`config.mk`:
```
export PLATFORM = asap7
export DESIGN_NAME = eth_rx_slot_writer
export DESIGN_NICKNAME = d
export VERILOG_FILES = /design/src/rtl/eth_rx_slot_writer_pkg.sv /design/src/rtl/eth_rx_slot_writer_slot_ring.sv /design/src/rtl/eth_rx_slot_writer.sv
export SDC_FILE = /design/constraint.sdc
export NUM_CORES = 1
export LEC_CHECK = 0
export BUFFER_PORTS_ARGS = -buffer_cell BUFx4_ASAP7_75t_R
export CAP_MARGIN = 20
export CELL_PAD_IN_SITES_DETAIL_PLACEMENT = 1
export CELL_PAD_IN_SITES_GLOBAL_PLACEMENT = 2
export CORE_ASPECT_RATIO = 1.4
export CORE_MARGIN = 1
export CORE_UTILIZATION = 37
export CORNER = BC
export CTS_CLUSTER_SIZE = 16
export DETAILED_ROUTE_END_ITERATION = 10
export PLACE_DENSITY = 0.82
export SLEW_MARGIN = 20
export SYNTH_ARGS = -nofsm -noshare
export SYNTH_HDL_FRONTEND = slang
export SYNTH_SLANG_ARGS = --single-unit
```
`constraint.sdc`:
```
# times in ps, capacitances in fF
create_clock -name clk_i -period 220 [get_ports clk_i]
set_input_delay 22 -clock clk_i [delete_from_list [all_inputs] [get_ports clk_i]]
set_output_delay 22 -clock clk_i [all_outputs]
set_load 10 [all_outputs]
```
`src/rtl/eth_rx_slot_writer_pkg.sv`:
```
// Shared definitions for the Ethernet RX slot writer: address split, FSM
// state encoding and the per-frame completion record.
package eth_rx_slot_writer_pkg;

    localparam int unsigned SLOT_W        = 3;
    localparam int unsigned ADDR_W        = 13;
    localparam int unsigned LEN_W         = 11;
    localparam int unsigned MAX_BYTES_DEF = 1536;
    localparam int unsigned HW_W          = ADDR_W - SLOT_W;

    localparam logic [1:0] ST_IDLE   = 2'd0;
    localparam logic [1:0] ST_RECV   = 2'd1;
    localparam logic [1:0] ST_DROP   = 2'd2;
    localparam logic [1:0] ST_COMMIT = 2'd3;

    typedef enum logic [1:0] {
        S_IDLE   = ST_IDLE,
        S_RECV   = ST_RECV,
        S_DROP   = ST_DROP,
        S_COMMIT = ST_COMMIT
    } eth_rx_wr_state_e;

    typedef struct packed {
        logic [SLOT_W-1:0] slot;
        logic [LEN_W-1:0]  len;
        logic              err;
    } eth_rx_done_t;

endpackage

```
`src/rtl/eth_rx_slot_writer_slot_ring.sv`:
```
// Slot ring: next write slot and occupancy count, arbitrating frame commits
// against software releases.
module eth_slot_ring
    import eth_rx_slot_writer_pkg::*;
#(
    parameter int unsigned NUM_SLOTS = 8
) (
    input  logic              clk_i,
    input  logic              rst_ni,
    input  logic              commit_i,
    input  logic              release_i,
    output logic [SLOT_W-1:0] wr_slot_o,
    output logic [3:0]        slots_used_o,
    output logic              full_o
);

    logic [SLOT_W-1:0] wr_slot_q, wr_slot_d;
    logic [3:0]        used_q, used_d;
    logic              rel_ok;

    // A release against an empty ring is dropped; commit+release cancel out.
    assign rel_ok = release_i && (used_q != '0);

    always_comb begin
        wr_slot_d = wr_slot_q;
        used_d    = used_q;
        if (commit_i) begin
            wr_slot_d = wr_slot_q + SLOT_W'(1);
        end
        unique case ({commit_i, rel_ok})
            2'b10:   used_d = used_q + 4'd1;
            2'b01:   used_d = used_q - 4'd1;
            default: used_d = used_q;
        endcase
    end

    always_ff @(posedge clk_i or negedge rst_ni) begin
        if (!rst_ni) begin
            wr_slot_q <= '0;
            used_q    <= '0;
        end else begin
            wr_slot_q <= wr_slot_d;
            used_q    <= used_d;
        end
    end

    assign wr_slot_o    = wr_slot_q;
    assign slots_used_o = used_q;
    assign full_o       = (used_q == 4'(NUM_SLOTS));

endmodule

```
`src/rtl/eth_rx_slot_writer.sv`:
```
// Ethernet RX write stage: streams MAC bytes into 2 KiB slots of the frame
// memory and emits one completion record per stored frame.
module eth_rx_slot_writer
    import eth_rx_slot_writer_pkg::*;
#(
    parameter int unsigned NUM_SLOTS = 8,
    parameter int unsigned MAX_BYTES = MAX_BYTES_DEF
) (
    input  logic        clk_i,
    input  logic        rst_ni,
    input  logic [7:0]  rx_data_i,
    input  logic        rx_valid_i,
    input  logic        rx_last_i,
    input  logic        rx_err_i,
    output logic        rx_ready_o,
    output logic [12:0] mem_addr_o,
    output logic [15:0] mem_din_o,
    output logic [1:0]  mem_we_o,
    output logic        mem_en_o,
    output logic        done_valid_o,
    input  logic        done_ready_i,
    output logic [2:0]  done_slot_o,
    output logic [10:0] done_len_o,
    output logic        done_err_o,
    input  logic        release_i,
    output logic [3:0]  slots_used_o,
    output logic [15:0] drop_cnt_o
);

    localparam logic [LEN_W-1:0] MAX_LEN = LEN_W'(MAX_BYTES);

    eth_rx_wr_state_e  state_q, state_d;
    logic [LEN_W-1:0]  count_q, count_d;
    logic              err_q, err_d;
    logic [ADDR_W-1:0] addr_q, addr_d;
    logic [15:0]       din_q, din_d;
    logic [1:0]        we_q, we_d;
    eth_rx_done_t      done_q, done_d;
    logic [15:0]       drop_q, drop_d;
    logic [LEN_W-1:0]  len_nx;
    logic              err_nx;
    logic [SLOT_W-1:0] wr_slot;
    logic              full;
    logic              accept;
    logic              commit;

    assign rx_ready_o = (state_q != S_COMMIT);
    assign accept     = rx_valid_i && rx_ready_o;
    assign commit     = (state_q == S_COMMIT) && done_ready_i;

    eth_slot_ring #(
        .NUM_SLOTS(NUM_SLOTS)
    ) u_ring (
        .clk_i       (clk_i),
        .rst_ni      (rst_ni),
        .commit_i    (commit),
        .release_i   (release_i),
        .wr_slot_o   (wr_slot),
        .slots_used_o(slots_used_o),
        .full_o      (full)
    );

    always_comb begin
        state_d = state_q;
        count_d = count_q;
        err_d   = err_q;
        addr_d  = addr_q;
        din_d   = din_q;
        we_d    = '0;
        done_d  = done_q;
        drop_d  = drop_q;
        len_nx  = count_q;
        err_nx  = err_q | rx_err_i;
        unique case (state_q)
            S_IDLE: begin
                if (accept && !full) begin
                    addr_d  = {wr_slot, {HW_W{1'b0}}};
                    din_d   = {rx_data_i, rx_data_i};
                    we_d    = 2'b01;
                    count_d = LEN_W'(1);
                    err_d   = rx_err_i;
                    if (rx_last_i) begin
                        state_d     = S_COMMIT;
                        done_d.slot = wr_slot;
                        done_d.len  = LEN_W'(1);
                        done_d.err  = rx_err_i;
                    end else begin
                        state_d = S_RECV;
                    end
                end else if (accept) begin
                    if (drop_q != '1) begin
                        drop_d = drop_q + 16'd1;
                    end
                    if (!rx_last_i) begin
                        state_d = S_DROP;
                    end
                end
            end
            S_RECV: begin
                if (accept) begin
                    // Bytes past the slot capacity are discarded but flag the frame.
                    if (count_q < MAX_LEN) begin
                        addr_d = {wr_slot, count_q[LEN_W-1:1]};
                        din_d  = {rx_data_i, rx_data_i};
                        we_d   = count_q[0] ? 2'b10 : 2'b01;
                        len_nx = count_q + LEN_W'(1);
                    end else begin
                        err_nx = 1'b1;
                    end
                    count_d = len_nx;
                    err_d   = err_nx;
                    if (rx_last_i) begin
                        state_d     = S_COMMIT;
                        done_d.slot = wr_slot;
                        done_d.len  = len_nx;
                        done_d.err  = err_nx;
                    end
                end
            end
            S_DROP: begin
                if (accept && rx_last_i) begin
                    state_d = S_IDLE;
                end
            end
            S_COMMIT: begin
                if (done_ready_i) begin
                    state_d = S_IDLE;
                end
            end
            default: state_d = S_IDLE;
        endcase
    end

    always_ff @(posedge clk_i or negedge rst_ni) begin
        if (!rst_ni) begin
            state_q <= S_IDLE;
            count_q <= '0;
            err_q   <= 1'b0;
            addr_q  <= '0;
            din_q   <= '0;
            we_q    <= '0;
            done_q  <= '0;
            drop_q  <= '0;
        end else begin
            state_q <= state_d;
            count_q <= count_d;
            err_q   <= err_d;
            addr_q  <= addr_d;
            din_q   <= din_d;
            we_q    <= we_d;
            done_q  <= done_d;
            drop_q  <= drop_d;
        end
    end

    assign mem_addr_o   = addr_q;
    assign mem_din_o    = din_q;
    assign mem_we_o     = we_q;
    assign mem_en_o     = |we_q;
    assign done_valid_o = (state_q == S_COMMIT);
    assign done_slot_o  = done_q.slot;
    assign done_len_o   = done_q.len;
    assign done_err_o   = done_q.err;
    assign drop_cnt_o   = drop_q;

endmodule

```
==> impl_metrics.ini, run 1 <==
[floorplan]
rows = 53
start_util_pct = 38.0
ioPinCount = 84
die-area_um2 = 207
core_um2 = 149
die_x_um = 12.5
dieHeight_um = 16.6

[clock_tree]
clkSlewWorstSetupHoldPaths_ps = 19
cts_setup_buffers = 0
clkLatencyLatePin_ps = 48
cts.sinks = 75
cts-htree-levels = 3
clockBufferDepth = 2
cts_tree = done
cts_buffers = 9
root_buffer = BUFx4
cts_resized = 0

[place]
place_ws_ps = 6.53
dp_hpwl_um = 953
port_buffers = 83
gp_congestion = 0.553
postPlaceCellArea_um2 = 71.9

[setup_path]
worstPathArrival_ps = 251
cp_slowest_cell = DFFASRHQNx1
crit_type = flop to flop
critPathMaxFanout = 9
slowest_delay_ps = 48
crit_family = simple AND/OR/NAND/NOR gates
start_kind = flop
critPathCaptureType = flop
worstReg2RegStart = drop_cnt_o[2]
reg2regPathDepth = 5
cp.required_ps = 255
reg2reg_slack_ps = 4
r2r_end = drop_cnt_o[7]
path_cells = OR4x1 -> OR4x2 -> NOR3x1 -> NOR3x1 -> XNOR2x2
cpMostUsedCell = NOR3x1
worst-path-buf-inv = 0

[cells_and_area]
syn_to_final_growth_pct = 30.6
fillers = 1030
diodes = 0
nets = 583
drive_gt1_share_pct = 35.5
fin_area_um2 = 74.0

[detailed_routing]
drt-pass1-iter-count = 3
wl_m3_um = 676
drt-initial-drc-count = 151
drc_errors = 0
route.m4.wl_um = 98
wl_um = 1250
wl_per_cell_um = 1.85
detail_route.vias_per_cell = 6.00
route.vias.total = 4067
ant_nets = 0
wl_m2_um = 447

[timing]
tightest_slew_ps = 175
setup_ws_ps = 3.51
finalSetupViolCount = 0
tns_ps = 0
fmax_mhz = 4620
period_needed_ps = 216
post-route-period-util_pct = 98.4
finalClockSkew_ps = 3.54
drv_slew = 0
slew_headroom_pct = 45.4
hold_violations = 0
rsz0062_at_grt = true

[synth]
synth-main-ff-cell = DFFASRHQNx1
synth_commonest_cells = 75 x DFFASRHQNx1, 71 x INVx1, 33 x AO21x1, 23 x NAND2x1, 20 x OA21x2
synth_area_per_cell_um2 = 0.143
post-synth-top-count-cell = DFFASRHQNx1
synth_top_area_share_pct = 50.2
synthTopCellsByArea = DFFASRHQNx1 50%, INVx1 5.5%, AO21x1 5.1%, XNOR2x2 4.0%, OA21x2 3.6%
synth_top_area_cell = DFFASRHQNx1
synth.distinct_cells = 35
yosys_register_bits = 75
synth_cells = 395
synth-seq-area-share_pct = 50.2
ys_async_sr_fraction_pct = 100
yosysWarnings = 1
netlist_area_um2 = 56.7

[min_path]
worstHoldPathType = input pin to asynchronous set/reset pin

[global_route]
grt.total_usage_pct = 7.53
grt_max_degree = 76
grt_pass1_wl_um = 2010
grt-ovfl-total = 0
grt_pass1_vias = 4101

[pwr]
power.total_mw = 2.62
peakVddDrop_uv = 11200
power.density_nw_per_um2 = 35400
power.leakage_nw = 39.1

[run]
cap_violations = 0

[outcome]
status = finished clean
cells in the final DEF (no fill, tap or decap), drive strengths merged, types with 4 or more instances in the layout:
cell / count
AND2: 18
AND3: 13
AND4: 5
AO21: 33
AO32: 7
AOI21: 7
BUF: 125
DFFASRHQN: 75
INV: 75
NAND2: 23
NOR2: 11
OA21: 20
OAI21: 11
OR2: 8
OR3: 20
OR4: 13
OR5: 4
TIEHI: 75
XNOR2: 16
where the power goes:
group | total, mW | switching, mW | internal (mW)
combinational | 1.48 | 0.924 | 0.557
sequential | 0.763 | 0.109 | 0.654
clock | 0.378 | 0.182 | 0.196
state kept, by name, indices dropped and copies added (netlist names):
register and cells:
mem_we_o 2, mem_din_o 8, err_q 1, done_len_o 11
done_err_o 1, u_ring.wr_slot_o 3, count_q 11, mem_addr_o 13
done_slot_o 3, u_ring.slots_used_o 4, drop_cnt_o 16, state_q 2
how the worst max path moves through the flow:
stage,start,end,slack [ps],depth (start not counted)
finish,drop_cnt_o[2],drop_cnt_o[7],4,5
detailed placement,drop_cnt_o[2],drop_cnt_o[3],7,5
CTS,drop_cnt_o[2],drop_cnt_o[7],5,5
global placement,drop_cnt_o[2],drop_cnt_o[3],12,5
global route,drop_cnt_o[2],drop_cnt_o[7],-0.09,5
floorplan,state_q[1],u_ring.slots_used_o[2],3,9
layer usage:
layer	part of all wire, %	GRT usage, %
M2	36	15.9
M3	54	16.4
M4	7.8	2.14
M5	2.6	2.13
M6	0	0
M7	0	0
cell type report:
cell class / instances / area [µm²] / area share, %
sequential: 75 / 28.4 / 38.4
multi-input combinational: 222 / 23.1 / 31.3
timing repair buffer: 112 / 11.0 / 14.8
tie: 75 / 3.28 / 4.43
inverter: 72 / 3.18 / 4.30
tap: 106 / 3.09 / 4.18
clock buffer: 13 / 1.68 / 2.27
clock inverter: 3 / 0.219 / 0.296
per-stage QoR:
step | utilization, % | hold slack, ps | cells
4_1_cts | 49.6 | 2.04 | 677
3_5_place_dp | 48.2 | 38.4 | 659
3_3_place_gp | 48.2 | 38.1 | 659
2_1_floorplan | - | 5.10 | 469
5_1_grt | 49.6 | 0.903 | 678
6_report | 49.6 | 1.41 | 678
cells by family after synthesis:
| kind of cell | synth area share, % |
|---|---|
| compound gates | 15.7 |
| flops | 50.2 |
| fa+ha+maj | 0.360 |
| xor+xnor | 5.15 |
| simple gates | 19.5 |
| other cells | 0.0772 |
| buf+inv | 9.01 |
repair_timing:
| item | CTS | global route |
|---|---|---|
| hold endpoints to repair | 3 | 4 |
| hold buffers | 2 | 1 |
| endpoints found under the setup margin | 0 | 1 |
No activity file was read; power rests on OpenSTA's default activity.
==> run 2, diff against run 1 <==
--- a/config.mk
+++ b/config.mk
@@ -5,6 +5,7 @@
 export SDC_FILE = /design/constraint.sdc
 export NUM_CORES = 1
 export LEC_CHECK = 0
+export ABC_AREA = 1
 export BUFFER_PORTS_ARGS = -buffer_cell BUFx4_ASAP7_75t_R
 export CAP_MARGIN = 20
 export CELL_PAD_IN_SITES_DETAIL_PLACEMENT = 1
@@ -19,4 +20,6 @@
 export SLEW_MARGIN = 20
 export SYNTH_ARGS = -nofsm -noshare
 export SYNTH_HDL_FRONTEND = slang
+export SYNTH_HIERARCHICAL = 1
+export SYNTH_MINIMUM_KEEP_SIZE = 0
 export SYNTH_SLANG_ARGS = --single-unit
==> impl_metrics.ini, run 2 <==
[outcome]
status = finished clean

[detailed_routing]
wl_per_cell_um = 1.70
detail_route.vias_per_cell = 5.67
route.vias.total = 4424
ant_nets = 0
drt-pass1-iter-count = 3
drc_errors = 0
wl_um = 1330
drt-initial-drc-count = 122

[synth]
synth_commonest_cells = 89 x INVx1, 75 x DFFASRHQNx1, 67 x NOR2x1, 41 x NAND2x1, 39 x AO21x1
synth_top_area_share_pct = 44.3
post-synth-top-count-cell = INVx1
ys_async_sr_fraction_pct = 100
yosysWarnings = 33
synth-seq-area-share_pct = 44.3
synth_area_per_cell_um2 = 0.133
synth-simple-area-share_pct = 26.1
yosys_register_bits = 75
synth_comb_area_leader = simple AND/OR/NAND/NOR gates
synth-main-ff-cell = DFFASRHQNx1
synth_xor_area_share_pct = 3.54
synth.distinct_cells = 33
synthAdderAreaFrac_pct = 0.318
synth_top_area_cell = DFFASRHQNx1
netlist_area_um2 = 64.2
synth_cells = 481
synth-compound-area-share_pct = 15.7
synthTopCellsByArea = DFFASRHQNx1 44%, NOR2x1 9.1%, INVx1 6.1%, AOI21x1 6.0%, NAND2x1 5.6%

[timing]
finalClockSkew_ps = 3.47
hold_violations = 0
post-route-period-util_pct = 97.1
slew_headroom_pct = 53.7
tightest_slew_ps = 148
period_needed_ps = 214
rsz0062_at_grt = false
setup_ws_ps = 6.36
drv_slew = 0
finalSetupViolCount = 0
tns_ps = 0
fmax_mhz = 4680

[setup_path]
critPathCaptureType = flop
r2r_end = done_len_o[7]
cp_slowest_cell = DFFASRHQNx1
cp.required_ps = 254
crit_type = flop to flop
slowest_delay_ps = 51
reg2regPathDepth = 9
critPathMaxFanout = 9
crit_family = simple AND/OR/NAND/NOR gates
worstReg2RegStart = u_ring/slots_used_o[1]
path_cells = NAND2x2 -> NOR2x2 -> AND2x4 -> INVx3 -> OA211x2 -> NAND2x1 -> BUFx3 -> AND2x2 -> AOI21x1
reg2reg_slack_ps = 6
worst-path-buf-inv = 2
start_kind = flop
worstPathArrival_ps = 248

[place]
dp_hpwl_um = 1060
gp_congestion = 0.499
place_ws_ps = 7.37
port_buffers = 83

[min_path]
holdCritStartpoint = rx_data_i[1]
hold_end = mem_din_o[9]
worstHoldPathType = input pin to flop
hold_depth = 3

[clock_tree]
cts.sinks = 75
cts-htree-levels = 3
clockBufferDepth = 2
root_buffer = BUFx4
cts_tree = done
cts_buffers = 9
clkSlewWorstSetupHoldPaths_ps = 18
clkLatencyLatePin_ps = 47
cts_resized = 0

[pwr]
peakVddDrop_uv = 14200
power.total_mw = 3.40
p_int_mw = 1.71
power.density_nw_per_um2 = 41100
pwr-share-seq_pct = 27.7
power.share.switching_pct = 49.5
power.switching_mw = 1.68
power.leakage_nw = 43.2
clkPwrFrac_pct = 11.1
power.share.combinational_pct = 61.2

[cells_and_area]
layout_common_cells = 92 x BUFx4, 85 x INVx1, 75 x DFFASRHQNx1, 75 x TIEHIx1, 64 x NOR2x1
nets = 677
final_common_cell = BUFx4
drive_gt1_share_pct = 30.3
diodes = 0
syn_to_final_growth_pct = 28.8
fillers = 1183
largest_register_ffs = 16

[global_route]
grt_pass1_vias = 4602
grt_pass1_wl_um = 2170
grt.total_usage_pct = 7.18
grt_max_degree = 76
grt-ovfl-total = 0

[floorplan]
dieHeight_um = 17.6
core_um2 = 170
die-area_um2 = 231
die_x_um = 13.1
ioPinCount = 84
rows = 57
start_util_pct = 37.7

[run]
cap_violations = 0
## run 2: changes by cell type after synthesis, moves of 8 or more
| cell | before | now |
|---|---|---|
| NOR2x1 | 10 | 67 |
| OR2x2 | 8 | 0 |
| OR3x1 | 19 | 0 |
| OR4x1 | 10 | 1 |
| XOR2x2 | 2 | 11 |
| NAND3x1 | 1 | 10 |
| AOI21x1 | 7 | 33 |
| NAND2x1 | 23 | 41 |
| INVx1 | 71 | 89 |
| OA21x2 | 20 | 6 |
| XNOR2x2 | 14 | 1 |
## run 2: cell type report
type	instances	area, µm²	area share, %
multi-input cells	286	29.7	35.9
clock buffers	13	1.63	1.98
inverters	93	4.26	5.15
clock inverters	3	0.219	0.265
repair buffers	121	11.8	14.3
flip-flops and latches	75	28.4	34.4
tie cells	75	3.28	3.97
well taps	114	3.32	4.02
## run 2: cells by family (layout without fill, tap and decap cells)
kind of cell | Yosys count | count (layout)
fa+ha+maj | 1 | 1
compound gates | 97 | 97
xor+xnor | 14 | 14
other cells | 2 | 75
flops | 75 | 75
buf+inv | 118 | 230
simple gates | 174 | 174
## run 2: tightest hold or removal path: cells and delay by family
kind / cells / cell delay (ps)
buffers and inverters: 2 / 27
AO/OA/AOI/OAI: 1 / 14
## run 2: how the worst max path moves through the flow
| stage | to | from | depth (start not counted) |
|---|---|---|---|
| 4_1_cts | mem_addr_o[11] | u_ring/slots_used_o[2] | 9 |
| 6_report | done_len_o[7] | u_ring/slots_used_o[1] | 9 |
| 2_1_floorplan | mem_addr_o[8] | u_ring/slots_used_o[0] | 10 |
| 3_5_place_dp | mem_addr_o[11] | u_ring/slots_used_o[2] | 9 |
| 3_3_place_gp | done_len_o[8] | u_ring/slots_used_o[1] | 9 |
| 5_1_grt | done_len_o[7] | u_ring/slots_used_o[1] | 9 |
## run 2: power groups by stage
| stage | clock network (mW) | registers, mW | logic [mW] |
|---|---|---|---|
| after global routing | 0.397 | 0.954 | 2.16 |
| after global placement | 0 | 0.953 | 2.05 |
| after CTS | 0.381 | 0.942 | 2.08 |
| after detailed placement | 0 | 0.955 | 2.07 |
| after floorplan | 0 | 0.931 | 1.66 |
| final | 0.376 | 0.941 | 2.08 |
## run 2: timing repair
action                                 in CTS  in global routing
endpoints found under the hold margin       9                  3
setup buffers                               0                  6
hold buffers                                9                  2
setup endpoints to repair                   0                  4
## run 2: per-layer routing
layer  global-route usage, %  wire, µm
M2                      14.3       492
M3                      16.6       734
M4                      1.42        52
M5                      2.36        46
M6                         0         0
M7                         0         0
## run 2: stage by stage
step	instances	hold WS, ps	util [%]	area [µm²]
finish	780	3.68	48.5	82.7
global route	780	0.753	48.5	82.7
CTS	772	0.0370	48.1	82.0
detailed placement	747	41.9	46.7	79.5
global placement	747	41.8	46.7	79.5
floorplan	554	5.10	-	68.4
==> run 3, diff against run 2 <==
--- a/config.mk
+++ b/config.mk
@@ -16,7 +16,7 @@
 export CORNER = BC
 export CTS_CLUSTER_SIZE = 16
 export DETAILED_ROUTE_END_ITERATION = 10
-export PLACE_DENSITY = 0.82
+export PLACE_DENSITY_LB_ADDON = 0.25
 export SLEW_MARGIN = 20
 export SYNTH_ARGS = -nofsm -noshare
 export SYNTH_HDL_FRONTEND = slang
==> impl_metrics.ini, run 3 (same netlist as run 2, synthesis figures left out) <==
[outcome]
status = finished clean

[floorplan]
rows = 57
die-area_um2 = 231
ioPinCount = 84
start_util_pct = 37.7
core_um2 = 170
die_x_um = 13.1
dieHeight_um = 17.6

[place]
postPlaceCellArea_um2 = 79.5
gp_congestion = 0.499
dp_hpwl_um = 1040
port_buffers = 83
dp.cells = 745
place_ws_ps = 10.6

[cells_and_area]
nets = 669
final_common_cell = BUFx4
stdcell_count = 771
layout_common_cells = 92 x BUFx4, 85 x INVx1, 75 x DFFASRHQNx1, 75 x TIEHIx1, 64 x NOR2x1
drive_gt1_share_pct = 29.4
largest_register_ffs = 16
diodes = 0
multi_input_area_um2 = 29.7
syn_to_final_growth_pct = 28.5
final-seq-area_um2 = 28.4
fin_area_um2 = 82.4
fillers = 1179

[global_route]
grt_max_degree = 76
grt_pass1_wl_um = 2140
m2_usage_pct = 14.0
m4_usage_pct = 1.81
grt_pass1_vias = 4474
grt.total_usage_pct = 7.18
busiest_layer = M3
grt-ovfl-total = 0
use_m3_pct = 16.4

[clock_tree]
clkLatencyLatePin_ps = 48
cts.sinks = 75
cts_tree = done
clkSlewWorstSetupHoldPaths_ps = 18
cts-htree-levels = 3
clockBufferDepth = 2
root_buffer = BUFx4
cts_buffers = 9

[timing]
hold_violations = 0
drv_slew = 0
finalSetupViolCount = 0
post-route-period-util_pct = 97.0
rsz0062_at_grt = false
finalClockSkew_ps = 3.70
period_needed_ps = 213
fmax_mhz = 4690
setup_ws_ps = 6.66
tightest_slew_ps = 171
slew_headroom_pct = 46.7

[setup_path]
critPathCaptureType = flop
crit_family = simple AND/OR/NAND/NOR gates
worstPathArrival_ps = 248
worst-path-buf-inv = 3
path_cells = NAND2x2 -> NOR2x2 -> AND2x4 -> INVx3 -> OA211x2 -> BUFx3 -> AND2x4 -> BUFx6f -> NOR2x1 -> AO21x1
crit_type = flop to flop
critPathMaxFanout = 13
cp.required_ps = 254
start_kind = flop
reg2reg_slack_ps = 7
reg2regPathDepth = 10
cpMostUsedCell = AND2x4
worstReg2RegStart = u_ring/slots_used_o[2]
slowest_delay_ps = 50
r2r_end = mem_addr_o[6]
cp_slowest_cell = DFFASRHQNx1

[detailed_routing]
drc_errors = 0
drt-initial-drc-count = 92
drt-pass1-iter-count = 3
detail_route.vias_per_cell = 5.75
wl_um = 1320
ant_nets = 0
route.vias.total = 4433
wl_per_cell_um = 1.72

[pwr]
power.switching_mw = 1.67
peakVddDrop_uv = 19700
power.share.switching_pct = 49.0
clkPwrFrac_pct = 11.7
power.share.combinational_pct = 61.1
power.density_nw_per_um2 = 41400
p_int_mw = 1.74
pwr-share-seq_pct = 27.3
power.leakage_nw = 43.2

[min_path]
worstHoldPathType = input pin to asynchronous set/reset pin

[run]
cap_violations = 0
run 3: cell types whose count changed in the layout (fill, tap and decap cells not counted), sizes merged:
cell  delta
BUF      -6
INV      -3
run 3: per-layer routing:
layer / wire length (µm) / share of wire, %
M5: 54 / 4.1
M3: 726 / 55
M6: 0 / 0
M4: 64 / 4.8
M7: 0 / 0
M2: 478 / 36
run 3: worst max-delay path by stage:
stage	startpoint	endpoint	slack [ps]	depth (start not counted)
after global routing	u_ring/slots_used_o[2]	mem_addr_o[4]	0.07	10
after detailed placement	u_ring/slots_used_o[1]	mem_din_o[12]	11	9
after floorplan	u_ring/slots_used_o[0]	mem_addr_o[8]	-9	10
final	u_ring/slots_used_o[2]	mem_addr_o[6]	7	10
after global placement	u_ring/slots_used_o[1]	mem_din_o[12]	13	9
after CTS	u_ring/slots_used_o[2]	mem_addr_o[12]	7	10
run 3: timing repair:
| action | 4_1_cts | 5_1_grt |
|---|---|---|
| endpoints found under the hold margin | 9 | 4 |
| resized for setup | 0 | 1 |
| setup buffers | 0 | 0 |
| hold buffers | 9 | 2 |
| endpoints found under the setup margin | 0 | 3 |
run 3: layout make-up:
class                           count  area share [%]
Timing Repair Buffer              113            13.9
Tie cell                           75            3.98
Clock buffer                       15            2.40
Tap cell                          114            4.03
Multi-Input combinational cell    286            36.0
Sequential cell                    75            34.5
Inverter                           93            5.16
run 3: power by group through the flow:
stage	Clock, mW	Combinational (mW)	Sequential, mW
2_1_floorplan	0	1.66	0.931
3_3_place_gp	0	2.07	0.941
3_5_place_dp	0	2.09	0.947
4_1_cts	0.404	2.10	0.934
5_1_grt	0.419	2.16	0.944
6_report	0.399	2.09	0.931
run 3: metrics by stage:
stage	power, mW	hold slack [ps]	setup TNS (ps)	utilization (%)
2_1_floorplan	2.59	5.10	-250	-
5_1_grt	3.52	0.736	0	48.4
3_3_place_gp	3.01	42.3	0	46.7
4_1_cts	3.44	0.150	0	48.2
3_5_place_dp	3.04	42.6	0	46.7
6_report	3.41	0.270	0	48.4
